===== src/rtl/mul_err_eval_ctrl.sv =====
// ---------------------------------------------------------------------------
// mul_err_eval_ctrl
//
// Sequencer and scorer for one approximate multiplier under error evaluation.
// It steps through every input vector of the external multiplier in order and
// holds each vector on dut_a for HOLD cycles. On the last hold cycle it
// compares the returned product dut_y with the exact product a*b. Across the
// run it accumulates the error count, the worst-case error distance and the
// summed error distance.
//
// Optional feature macro: ERR_EVAL_WCE_VEC_EN
//   When defined, adds the wce_vec output. wce_vec records the vector that
//   first produced the current max_ed.
//
// Ports
//   clk        in   rising-edge clock
//   rst_n      in   asynchronous active-low reset
//   start      in   begin a run; only sampled in IDLE
//   busy       out  run in progress (one or more cycles per vector)
//   done       out  one-cycle pulse once the results are final
//   dut_a      out  vector to the multiplier; a = low half, b = high half
//   dut_y      in   multiplier output, zero-extended to IN_W for the compare
//   err_cnt    out  number of vectors with approx != exact
//   max_ed     out  maximum |exact - approx|
//   sum_ed     out  sum of |exact - approx|
//   wce_vec    out  (ERR_EVAL_WCE_VEC_EN only) vector that gave max_ed
//   dbg_state  out  current FSM state encoding (IDLE=0, RUN=1, DONE=2)
//
// Handshake: the host raises start while busy=0. The run begins on the next
// edge. busy stays high for HOLD*2^IN_W cycles, and done pulses for the one
// cycle after busy falls. The results stay stable from done until the next
// accepted start. Any start seen while a run or the DONE cycle is in
// progress is dropped and not queued.
// ---------------------------------------------------------------------------
module mul_err_eval_ctrl #(
  parameter int IN_W  = 4,
  parameter int OUT_W = 4,
  parameter int HOLD  = 1
) (
  input  logic                clk,
  input  logic                rst_n,
  input  logic                start,
  output logic                busy,
  output logic                done,
  output logic [IN_W-1:0]     dut_a,
  input  logic [OUT_W-1:0]    dut_y,
  output logic [IN_W:0]       err_cnt,
  output logic [IN_W-1:0]     max_ed,
  output logic [2*IN_W-1:0]   sum_ed,
`ifdef ERR_EVAL_WCE_VEC_EN
  output logic [IN_W-1:0]     wce_vec,
`endif
  output logic [1:0]          dbg_state
);

  localparam int HALF  = IN_W / 2;
  localparam int CNT_W = (HOLD > 1) ? $clog2(HOLD) : 1;
  localparam logic [CNT_W-1:0] HOLD_LAST = CNT_W'(HOLD - 1);

  typedef enum logic [1:0] {
    S_IDLE = 2'd0,
    S_RUN  = 2'd1,
    S_DONE = 2'd2
  } state_e;

  state_e              state_q, state_d;
  logic [IN_W-1:0]     dut_a_q, dut_a_d;
  logic [CNT_W-1:0]    cnt_q, cnt_d;
  logic [IN_W:0]       err_q, err_d;
  logic [IN_W-1:0]     max_q, max_d;
  logic [2*IN_W-1:0]   sum_q, sum_d;
`ifdef ERR_EVAL_WCE_VEC_EN
  logic [IN_W-1:0]     wce_q, wce_d;
`endif

  // Exact product. Each operand is HALF bits wide, so the product always
  // fits in IN_W bits.
  logic [IN_W-1:0] op_a, op_b, exact, approx, ed;

  assign op_a   = IN_W'(dut_a_q[HALF-1:0]);
  assign op_b   = IN_W'(dut_a_q[IN_W-1:HALF]);
  assign exact  = op_a * op_b;
  assign approx = IN_W'(dut_y);
  assign ed     = (exact >= approx) ? (exact - approx) : (approx - exact);

  always_ff @(posedge clk or negedge rst_n) begin
    if (!rst_n) begin
      state_q <= S_IDLE;
      dut_a_q <= '0;
      cnt_q   <= '0;
      err_q   <= '0;
      max_q   <= '0;
      sum_q   <= '0;
`ifdef ERR_EVAL_WCE_VEC_EN
      wce_q   <= '0;
`endif
    end else begin
      state_q <= state_d;
      dut_a_q <= dut_a_d;
      cnt_q   <= cnt_d;
      err_q   <= err_d;
      max_q   <= max_d;
      sum_q   <= sum_d;
`ifdef ERR_EVAL_WCE_VEC_EN
      wce_q   <= wce_d;
`endif
    end
  end

  always_comb begin
    state_d = state_q;
    dut_a_d = dut_a_q;
    cnt_d   = cnt_q;
    err_d   = err_q;
    max_d   = max_q;
    sum_d   = sum_q;
`ifdef ERR_EVAL_WCE_VEC_EN
    wce_d   = wce_q;
`endif

    case (state_q)
      S_IDLE: begin
        if (start) begin
          state_d = S_RUN;
          dut_a_d = '0;
          cnt_d   = '0;
          err_d   = '0;
          max_d   = '0;
          sum_d   = '0;
`ifdef ERR_EVAL_WCE_VEC_EN
          wce_d   = '0;
`endif
        end
      end

      S_RUN: begin
        if (cnt_q == HOLD_LAST) begin
          // dut_y has now settled for the vector held on dut_a, so score it.
          cnt_d = '0;
          err_d = err_q + (IN_W+1)'(ed != '0);
          sum_d = sum_q + (2*IN_W)'(ed);
          // A strict compare keeps the first vector that reaches the maximum.
          if (ed > max_q) begin
            max_d = ed;
`ifdef ERR_EVAL_WCE_VEC_EN
            wce_d = dut_a_q;
`endif
          end
          if (dut_a_q == '1) begin
            state_d = S_DONE;
            dut_a_d = '0;
          end else begin
            dut_a_d = dut_a_q + 1'b1;
          end
        end else begin
          cnt_d = cnt_q + 1'b1;
        end
      end

      S_DONE: begin
        state_d = S_IDLE;
        dut_a_d = '0;
      end

      default: begin
        state_d = S_IDLE;
      end
    endcase
  end

  assign busy      = (state_q == S_RUN);
  assign done      = (state_q == S_DONE);
  assign dut_a     = dut_a_q;
  assign err_cnt   = err_q;
  assign max_ed    = max_q;
  assign sum_ed    = sum_q;
`ifdef ERR_EVAL_WCE_VEC_EN
  assign wce_vec   = wce_q;
`endif
  assign dbg_state = state_q;

endmodule


===== config.mk =====
export PLATFORM = ihp-sg13g2
export DESIGN_NAME = mul_err_eval_ctrl
export DESIGN_NICKNAME = d
export VERILOG_FILES = /design/src/rtl/mul_err_eval_ctrl.sv
export SDC_FILE = /design/constraint.sdc
export NUM_CORES = 1
export LEC_CHECK = 0
export BUFFER_PORTS_ARGS = -buffer_cell sg13g2_buf_2
export CAP_MARGIN = 30
export CORE_ASPECT_RATIO = 1.75
export CORE_MARGIN = 20
export CORE_UTILIZATION = 30
export DETAILED_ROUTE_END_ITERATION = 10
export RECOVER_POWER = 25
export SLEW_MARGIN = 20
export SYNTH_ARGS = -nofsm -noshare
export SYNTH_HDL_FRONTEND = slang
export SYNTH_SLANG_ARGS = --single-unit

===== constraint.sdc =====
create_clock -name clk -period 2.37 [get_ports clk]
set_clock_uncertainty 0.1 [all_clocks]
set_input_delay 0.474 -clock clk [delete_from_list [all_inputs] [get_ports clk]]
set_output_delay 0.474 -clock clk [all_outputs]
set_load 0.05 [all_outputs]

Word-level counts from Yosys, hierarchy flattened

Index checks and enable logic that the tools add are counted.
W data, S select, Z words.

Output and inout port bits: 25
Register bits after elaboration: 24
Bits of input ports: 7

Equality and inequality tests: 7
Reduce and logical (&&, ||, !) cells: 9
Muxes and demuxes: 21
Add/sub/neg operators: 6
Order comparisons: 2
Multipliers: 1

Operators with widths:

| operator              | number |
|---|---|
| $mux W4               | 6 |
| $mux W8               | 2 |
| $pmux W8 S2           | 1 |
| $pmux W4 S3           | 1 |
| $mux W5               | 2 |
| $pmux W5 S2           | 1 |
| $reduce_and A3 Y1     | 3 |
| $add A8 B4 Y8         | 1 |
| $pmux W4 S2           | 1 |
| $sub A4 B4 Y4         | 2 |
| $mux W2               | 3 |
| $add A5 B1 Y5         | 1 |
| $add A4 B1 Y4 const B | 1 |
| $eq A4 B4 Y1 const B  | 1 |
| $ge A4 B4 Y1          | 1 |
| $gt A4 B4 Y1          | 1 |
| $mul A2 B2 Y4         | 1 |
| $ne A2 B1 Y1 const B  | 2 |
| $ne A2 B2 Y1 const B  | 2 |
| $pmux W2 S2           | 1 |
| $reduce_and A4 Y1     | 1 |
| $reduce_bool A4 Y1    | 1 |
| $reduce_bool A3 Y1    | 1 |
| $eq A2 B1 Y1 const B  | 1 |
| other kinds (7)       | 8 |

Depth between registers and ports, before layout

Gate-level depths: netlist (run 1).

Word-level depth: 7
Mapped depth: 13

Least setup slack after synthesis (run 1)

Ideal clock, no wire load.

Kind: in2reg
Start: input dut_y[0]
End: register sum_q[7], in the netlist sum_ed[7]
Setup slack: -0.007 ns
Cell stages on the path: 12
Arrival time: 2.159 ns
Path through: buf_2 mux2_1 a221oi_1 buf_2 nor4_1 nor3_2 a221oi_1 a221oi_1 a221oi_1 a221oi_1 nor3_1 mux2_1

Cells in the longest elaborated chain, start to end: 5
Elaborated cells on any way between the ends: 7
Those cells by class: add/sub (3); order compare (1); mux (3)

Ends and longest elaborated chain:

| item                                          | line | RTL |
|---|---|---|
| start: declaration                            | 46   | `input logic [OUT_W-1:0] dut_y,` |
| $sub A4 B4 Y4 or $ge A4 B4 Y1 (tied branches) | 84   | `assign ed = (exact >= approx) ? (exact - approx) : (approx - exact);` |
| $mux W4 *                                     | 84   |  |
| $add A8 B4 Y8 *                               | 141  | `sum_d = sum_q + (2*IN_W)'(ed);` |
| $mux W8 *                                     | 137  | `if (cnt_q == HOLD_LAST) begin` |
| $pmux W8 S2 *                                 | 121  | `case (state_q)` |
| end signal: assignment                        | 103  | `sum_q <= sum_d;` |
| end: declaration                              | 71   | `logic [2*IN_W-1:0] sum_q, sum_d;` |

Mark *: on every way between the ends. The rest lies on a longest branch, timed or not. The select of a mux whose other input is x is not followed.
A chain may end at the register's enable or synchronous reset.

Worst setup path in the final report (run 1)

Ends and elaborated chain as after synthesis.

==> results of run 1 <==
[through the flow]
| stage | std cells | power [mW] | area, µm² | hold slack [ns] |
|---|---|---|---|---|
| 2_1_floorplan | 264 | 2.04 | 3460 | 0.320 |
| 3_3_place_gp | 321 | 2.43 | 3900 | 0.199 |
| 3_5_place_dp | 321 | 2.46 | 3900 | 0.204 |
| 4_1_cts | 327 | 2.63 | 3980 | 0.211 |
| 5_1_grt | 327 | 2.81 | 3970 | 0.245 |
| 6_report | 327 | 2.61 | 3970 | 0.208 |
[registers in the layout (all words and copies together), names as in the netlist]
name / cells
sum_ed: 8
err_cnt: 5
dut_a: 4
max_ed: 4
dbg_state: 2
[worst register-to-register path, delay by kind of cell, from the launching register on]
family / cells / stage delay, ns
buffers and inverters: 1 / 0.17
xor gates and xnor gates: 2 / 0.45
AOI/OAI and AO/OA: 6 / 0.73
and+or+nand+nor: 2 / 0.29
DFF: 1 / 0.27
[routing by layer]
layer	vias up	global-route usage, %
Metal1	1087	-
Metal2	947	15.5
Metal3	99	5.56
Metal4	0	0.334
Metal5	-	0
[cell usage after synthesis]
| cell | instances |
|---|---|
| a21oi_1 | 16 |
| a22oi_1 | 4 |
| a21o_1 | 10 |
| dfrbpq_1 | 23 |
| nor4_1 | 5 |
| nor2b_1 | 2 |
| nand2_1 | 28 |
| nor2_1 | 24 |
| nand4_1 | 9 |
| mux2_1 | 4 |
| nor3_1 | 15 |
| a221oi_1 | 9 |
| nand3_1 | 14 |
| nor3_2 | 1 |
| nand2b_1 | 4 |
| xor2_1 | 4 |
| buf_8 | 2 |
| nand3b_1 | 4 |
| and4_1 | 2 |
| and3_1 | 3 |
| buf_1 | 6 |
| and2_1 | 9 |
| xnor2_1 | 7 |
| buf_2 | 6 |
| or2_1 | 2 |
| or4_1 | 4 |
| and2_2 | 1 |
| or3_1 | 3 |
| o21ai_1 | 24 |
| inv_1 | 19 |
[how the worst min path moves through the flow]
stage               startpoint          to  slack, ns  depth (start not counted)
floorplan            sum_ed[1]   sum_ed[1]       0.32                          2
global placement    err_cnt[4]  err_cnt[4]       0.20                          1
detailed placement  err_cnt[4]  err_cnt[4]       0.20                          1
CTS                 err_cnt[4]  err_cnt[4]       0.21                          1
global route         sum_ed[1]   sum_ed[1]       0.24                          1
finish              err_cnt[4]  err_cnt[4]       0.21                          1
[power by group through the flow]
| stage | Combinational (mW) | Sequential (mW) | Clock [mW] |
|---|---|---|---|
| finish | 1.53 | 0.914 | 0.166 |
| global route | 1.69 | 0.934 | 0.187 |
| detailed placement | 1.53 | 0.921 | 0 |
| global placement | 1.52 | 0.917 | 0 |
| CTS | 1.54 | 0.915 | 0.173 |
| floorplan | 0.888 | 1.15 | 0 |
[cells by family after synthesis]
group | after synthesis | synth area share [%]
DFF | 23 | 32.6
AOI/OAI and AO/OA | 63 | 19.2
and+or+nand+nor | 130 | 34.3
xor gates and xnor gates | 11 | 4.61
muxes | 4 | 2.10
buffers and inverters | 33 | 7.18
[cell type report]
| type | count | area (µm²) |
|---|---|---|
| Multi-Input combinational cell | 208 | 2080 |
| Timing Repair Buffer | 71 | 581 |
| Fill cell | 770 | 7000 |
| Sequential cell | 23 | 1130 |
| Inverter | 19 | 103 |
| Clock inverter | 1 | 5.44 |
| Clock buffer | 5 | 72.6 |
==> flow_summary.json, run 1 <==
{
  "grt_max_degree": 9,
  "area_delta_synth_final_pct": 14.8,
  "arrival_ns": 2.23,
  "die-area_um2": 22100,
  "clkPwrFrac_pct": 6.4,
  "dp_hpwl_mm": 6.56,
  "ir_worst_vdd_mv": 7.01,
  "pwr_density_cell_nw_per_um2": 657,
  "path_max_fanout": 8,
  "yosys.area.top_type": "dfrbpq_1",
  "layout-drive-gt1-share_pct": 12.2,
  "dr_wl_metal3_mm": 2.44,
  "core-area_um2": 11000,
  "pin_count": 32,
  "cts_sinks": 23,
  "seq_area_frac_synth_pct": 32.6,
  "cp-end-kind": "flop",
  "cp.depth": 13,
  "crit_chain": "buf_2, buf_2, nand3b_1, a21o_1, and3_1, and4_1, nor4_1, nand2_1, a221oi_1, a221oi_1, buf_1, nor3_1, mux2_1",
  "maxSlewViolCount": 0,
  "die_w_um": 121,
  "switchingPower_mw": 1.17,
  "endpoint": "sum_ed[7]",
  "antenna_cells": 0,
  "grt_pass1_wl_mm": 12.4,
  "yosysUniqueCellTypes": 30,
  "highest_layer": "Metal4",
  "synthCells": 264,
  "ys_warn_count": 1,
  "post-route-util_pct": 36.2,
  "portBuffers": 31,
  "tightest_slew_ns": 0.446,
  "reg2reg_from": "dut_a[2]",
  "reg2regPathDepth": 11,
  "drv_fanout": 0,
  "wl_mm": 7.96,
  "routedWlPerCell_um": 24.3,
  "drcViolationCount": 0,
  "grt_usage_pct": 5.08,
  "wl_metal4_um": 683,
  "max_cap_violations": 0,
  "fin_ws_ns": 0.122,
  "fin_crit_sh_pct": 94.9,
  "grt_pass1_vias": 1940,
  "syn_area_um2": 3460,
  "nWellTaps": 0,
  "cts_tree": "done",
  "power.leakage_nw": 443,
  "swShare_pct": 45.0,
  "power_frac_seq_pct": 35.0,
  "place_ws_ns": -0.0515,
  "num_vias": 2133,
  "slowest_stage": "nor4_1",
  "ys_ff_latch": 23,
  "routabilityCongestion": 0.493,
  "synth_top_area_share_pct": 32.6,
  "wirelength_metal2_mm": 4.83,
  "avgSynthCellArea_um2": 13.1,
  "fp.dieH_um": 182,
  "tns_ns": 0,
  "antenna_found_initial": 0,
  "reg2reg_setup_slack_ns": 0.21,
  "hold_violations": 0,
  "finalSetupViolations": 0,
  "crit_family": "simple AND/OR/NAND/NOR gates",
  "cpPeakStageDelay_ns": 0.20,
  "r2r_end": "sum_ed[4]",
  "final_cell_mix": "buf_1 (38), buf_2 (32), nand2_1 (28)",
  "cts_hold_buf": 0,
  "numCtsBuffers": 5,
  "min_path_type": "reg2reg",
  "rsz0062_at_grt": "false",
  "initial_core_util_pct": 31.5,
  "layout_commonest_cell": "buf_1",
  "min_period_ns": 2.25,
  "clkTransAtPathRegs_ns": 0.04,
  "ant_nets": 0,
  "crit_type": "in2reg",
  "clk_latency_ns": 0.20,
  "relSlewSlack_pct": 82.2,
  "cts_resized": 0,
  "startpoint_type": "primary input",
  "first_iter_violations": 165,
  "pwr-share-comb_pct": 58.6,
  "root_buffer": "buf_4",
  "path_buf_inv": 3,
  "via_per_inst": 6.52,
  "p_int_mw": 1.44,
  "clock.fmax_mhz": 445,
  "crit_path_start": "dut_y[0]",
  "status": "finished, final reports clean",
  "syn-num-nets": 271,
  "nNetsFinal": 335,
  "overflow": 0,
  "cts_buffer_depth": 2,
  "htreeDepth": 2,
  "firstDrtPassIters": 4,
  "synth.area.top_cells": "dfrbpq_1 (33%), o21ai_1 (6.3%), nand2_1 (5.9%)",
  "postCtsSetupBuffers": 0,
  "cp_data_required_time_ns": 2.35,
  "row_count": 36
}
(Power assumes the default switching activity.)
==> run 2, diff against run 1 <==
CORE_ASPECT_RATIO = default   (was 1.75)
CORE_UTILIZATION = 53   (was 30)
PLACE_DENSITY = 0.78   (was default)
==> flow_summary.json, run 2 (synthesized netlist as in run 1, its figures left out) <==
{
  "status": "finished, final reports clean",
  "final_cells": 320,
  "grt_pass1_wl_mm": 11.6,
  "drv_fanout": 0,
  "arrival_ns": 2.13,
  "layout-drive-gt1-share_pct": 13.1,
  "cts_tree": "done",
  "fp.dieH_um": 121,
  "min_period_ns": 2.15,
  "finalSetupViolations": 0,
  "nFillCells": 341,
  "nNetsFinal": 328,
  "cp_data_required_time_ns": 2.35,
  "routabilityCongestion": 0.493,
  "ir_worst_vdd_mv": 5.67,
  "cts_hold_buf": 0,
  "relSlewSlack_pct": 82.5,
  "dp_hpwl_mm": 5.63,
  "maxSlewViolCount": 0,
  "wl_mm": 6.96,
  "cts_sinks": 23,
  "hold_violations": 0,
  "dp_cells": 311,
  "grt_max_degree": 9,
  "startpoint_type": "primary input",
  "grt_pass1_vias": 2012,
  "die-area_um2": 14600,
  "grt_usage_pct": 6.89,
  "path_buf_inv": 5,
  "power.leakage_nw": 149,
  "firstDrtPassIters": 4,
  "fin_area_um2": 3930,
  "cp-end-kind": "flop",
  "pin_count": 32,
  "clkTransAtPathRegs_ns": 0.04,
  "portBuffers": 31,
  "crit_family": "simple AND/OR/NAND/NOR gates",
  "placed_cell_area_um2": 3820,
  "htreeDepth": 2,
  "root_buffer": "buf_4",
  "nWellTaps": 0,
  "path_max_fanout": 8,
  "layout_commonest_cell": "buf_2",
  "row_count": 20,
  "area_delta_synth_final_pct": 13.5,
  "crit_type": "in2reg",
  "die_w_um": 121,
  "clock.fmax_mhz": 464,
  "overflow": 0,
  "largest_reg_flops": 8,
  "pwr_density_cell_nw_per_um2": 657,
  "tns_ns": 0,
  "path_common_cell": "buf_2",
  "initial_core_util_pct": 56.8,
  "via_per_inst": 6.27,
  "finalPower_mw": 2.58,
  "ant_nets": 0,
  "min_path_type": "reg2reg",
  "cts_buffer_depth": 2,
  "crit_chain": "buf_2, buf_2, nand2b_1, nand4_1, and3_1, and4_1, nor4_1, nand2_1, buf_1, inv_1, a221oi_1, buf_2, nor3_1, mux2_1",
  "slowest_stage": "nor4_1",
  "fin_crit_sh_pct": 90.9,
  "num_vias": 2006,
  "core-area_um2": 6100,
  "tightest_slew_ns": 0.438,
  "antenna_found_initial": 0,
  "rsz0062_at_grt": "false",
  "cpPeakStageDelay_ns": 0.19,
  "routedWlPerCell_um": 21.7,
  "max_cap_violations": 0,
  "numCtsBuffers": 5,
  "drcViolationCount": 0,
  "first_iter_violations": 174,
  "clk_latency_ns": 0.19,
  "final_cell_mix": "buf_2 (34), buf_1 (29), nand2_1 (28)",
  "antenna_cells": 0
}
-- run 2: cell types whose count changed in the layout (fill, tap and decap cells not counted), sizes merged --
cell  delta
buf      -7
-- run 2: per-layer routing --
metal / wire (µm) / vias to the layer above / global-route usage (%)
Metal5: 0 / - / 0
Metal4: 227 / 0 / 0
Metal3: 2980 / 38 / 10.3
Metal2: 3750 / 896 / 18.3
Metal1: - / 1072 / -
-- run 2: repair_timing --
action / CTS / global route
endpoints found under the setup margin: 0 / 3
resized for setup: 0 / 1
setup buffers: 0 / 3
-- run 2: where the power goes --
part | switching (mW) | internal [mW]
Sequential | 0.127 | 0.787
Combinational | 0.938 | 0.566
Clock | 0.0838 | 0.0791
-- run 2: through the flow --
step	setup WS [ns]	util (%)	hold slack, ns
after global routing	0.0397	64.4	0.239
after global placement	0.0418	62.7	0.182
after detailed placement	0.00134	62.7	0.200
after CTS	0.175	64.0	0.212
final	0.216	64.4	0.207
after floorplan	0.0124	-	0.320
-- run 2: final timing paths --
path                                  from         end  slack (ns)  cells past startpoint
worst max-delay path              dut_y[1]   sum_ed[7]        0.22                     14
worst min-delay path            err_cnt[4]  err_cnt[4]        0.21                      1
worst max register to register    dut_a[0]   max_ed[2]        0.23                     11
worst min register to register  err_cnt[4]  err_cnt[4]        0.21                      1
max in group asynchronous            rst_n    dut_a[3]        1.30                      3
min in group asynchronous            rst_n   sum_ed[6]        0.59                      2
-- run 2: layout make-up --
type                       instances  area (µm²)  area share [%]
timing repair buffer              64         533            13.6
inverter                          19         103            2.63
clock inverter                     1        5.44           0.139
sequential                        23        1130            28.7
multi-input combinational        208        2080            53.1
clock buffer                       5        72.6            1.85
-- run 2: worst register-to-register path, stage by stage (launching register included) --
cell	delay, ns
dfrbpq_1	0.25
mux2_1	0.19
a221oi_1	0.15
buf_2	0.15
nor4_1	0.07
nor3_2	0.19
a221oi_1	0.14
a221oi_1	0.21
a221oi_1	0.08
a221oi_1	0.20
a21o_1	0.18
a21o_1	0.11
==> run 3, diff against run 2 <==
--- a/constraint.sdc
+++ b/constraint.sdc
@@ -4,2 +4,2 @@
 set_output_delay 0.474 -clock clk [all_outputs]
-set_load 0.05 [all_outputs]
+set_load 0.1 [all_outputs]
==> flow_summary.json, run 3 (synthesized netlist as in run 1, its figures left out) <==
{
  "ant_nets": 0,
  "wl_mm": 7.14,
  "tightest_slew_ns": 0.489,
  "pin_count": 32,
  "fin_crit_sh_pct": 91.1,
  "grt_usage_pct": 7.21,
  "rsz0062_at_grt": "false",
  "area_delta_synth_final_pct": 13.7,
  "crit_type": "in2reg",
  "routabilityCongestion": 0.492,
  "power.leakage_nw": 152,
  "maxSlewViolCount": 0,
  "p_int_mw": 1.44,
  "grt_pass1_wl_mm": 12.0,
  "slowest_stage": "a221oi_1",
  "largest_reg_flops": 8,
  "root_buffer": "buf_4",
  "finalSetupViolations": 0,
  "portBuffers": 31,
  "die_w_um": 121,
  "min_path_type": "reg2reg",
  "layout-drive-gt1-share_pct": 13.8,
  "fp.dieH_um": 121,
  "switchingPower_mw": 1.48,
  "postCtsSetupBuffers": 0,
  "layout_commonest_cell": "buf_1",
  "core-area_um2": 6100,
  "whs_ns": 0.210,
  "clkTransAtPathRegs_ns": 0.05,
  "path_max_fanout": 7,
  "row_count": 20,
  "cts_sinks": 23,
  "num_vias": 2019,
  "grt_pass1_vias": 2032,
  "fin_ws_ns": 0.211,
  "arrival_ns": 2.13,
  "antenna_found_initial": 0,
  "htreeDepth": 2,
  "cpPeakStageDelay_ns": 0.21,
  "pwr_density_cell_nw_per_um2": 741,
  "drcViolationCount": 0,
  "initial_core_util_pct": 56.8,
  "dp_hpwl_mm": 5.73,
  "hold_violations": 0,
  "nWellTaps": 0,
  "post-route-util_pct": 64.6,
  "firstDrtPassIters": 4,
  "cts_hold_buf": 0,
  "clk_latency_ns": 0.19,
  "cts_resized": 0,
  "cp_data_required_time_ns": 2.34,
  "routedWlPerCell_um": 22.3,
  "drv_fanout": 0,
  "clock.fmax_mhz": 463,
  "startpoint_type": "primary input",
  "via_per_inst": 6.31,
  "status": "finished, final reports clean",
  "antenna_cells": 0,
  "ir_worst_vdd_mv": 8.68,
  "clkPwrFrac_pct": 6.0,
  "min_period_ns": 2.16,
  "nNetsFinal": 326,
  "max_cap_violations": 0,
  "relSlewSlack_pct": 80.5,
  "overflow": 0,
  "final_cell_mix": "buf_1 (33), buf_2 (31), nand2_1 (27)",
  "cts_tree": "done",
  "path_common_cell": "a221oi_1",
  "nFillCells": 342,
  "first_iter_violations": 127,
  "crit_chain": "buf_2, and2_1, a221oi_1, buf_2, nor4_1, nor3_2, or2_1, a221oi_1, a221oi_1, a221oi_1, buf_1, a21oi_1, o21ai_1",
  "die-area_um2": 14600,
  "pwr-share-comb_pct": 62.7,
  "finalPower_mw": 2.92,
  "swShare_pct": 50.6,
  "numCtsBuffers": 5,
  "power_frac_seq_pct": 31.2,
  "fin_area_um2": 3940,
  "placed_cell_area_um2": 3830,
  "grt_max_degree": 9,
  "place_ws_ns": -0.0524,
  "cp-end-kind": "flop",
  "cts_buffer_depth": 2
}
[run 3: cell count changes in the layout (fill, tap and decap cells not counted), moves of 3 or more]
cell and change:
buf_1 +4, buf_2 -3, dfrbpq_2 +4, dfrbpq_1 -4
[run 3: critical path: cells and delay by family]
family | cells | cell delay, ns
AOI/OAI and AO/OA | 6 | 0.69
buffers and inverters | 3 | 0.40
and+or+nand+nor | 4 | 0.57
[run 3: routing by layer]
metal	vias to the layer above	share of wire [%]	track usage (%)	routed length, µm
Metal1	1068	-	-	-
Metal2	888	55	20.1	3910
Metal3	63	41	10.0	2910
Metal4	0	4.3	0	309
Metal5	-	0	0	0
[run 3: worst paths after layout]
check	end	from	depth (start not counted)	slack, ns
max	sum_ed[4]	dut_y[1]	13	0.21
min	sum_ed[1]	sum_ed[1]	1	0.21
max reg2reg	sum_ed[4]	dut_a[2]	12	0.24
min reg2reg	sum_ed[1]	sum_ed[1]	1	0.21
max in group asynchronous	err_cnt[0]	rst_n	3	1.27
min in group asynchronous	sum_ed[5]	rst_n	1	0.46
[run 3: through the flow]
| step | TNS, ns | std cells |
|---|---|---|
| after floorplan | 0 | 264 |
| after global placement | 0 | 312 |
| after detailed placement | -0.0645 | 312 |
| after CTS | 0 | 320 |
| after global routing | 0 | 320 |
| final | 0 | 320 |
[run 3: cell type report]
| class | instances | area, µm² | area share (%) |
|---|---|---|---|
| clock buffers | 7 | 87.1 | 2.21 |
| clock inverters | 1 | 5.44 | 0.138 |
| inverters | 19 | 103 | 2.63 |
| multi-input cells | 208 | 2100 | 53.3 |
| flip-flops and latches | 23 | 1130 | 28.8 |
| repair buffers | 62 | 506 | 12.9 |
[run 3: power groups by stage]
stage	combinational, mW	sequential, mW	clock [mW]
4_1_cts	1.83	0.912	0.177
3_3_place_gp	1.79	0.915	0
5_1_grt	1.98	0.930	0.194
3_5_place_dp	1.83	0.918	0
6_report	1.83	0.910	0.176
2_1_floorplan	0.911	1.45	0
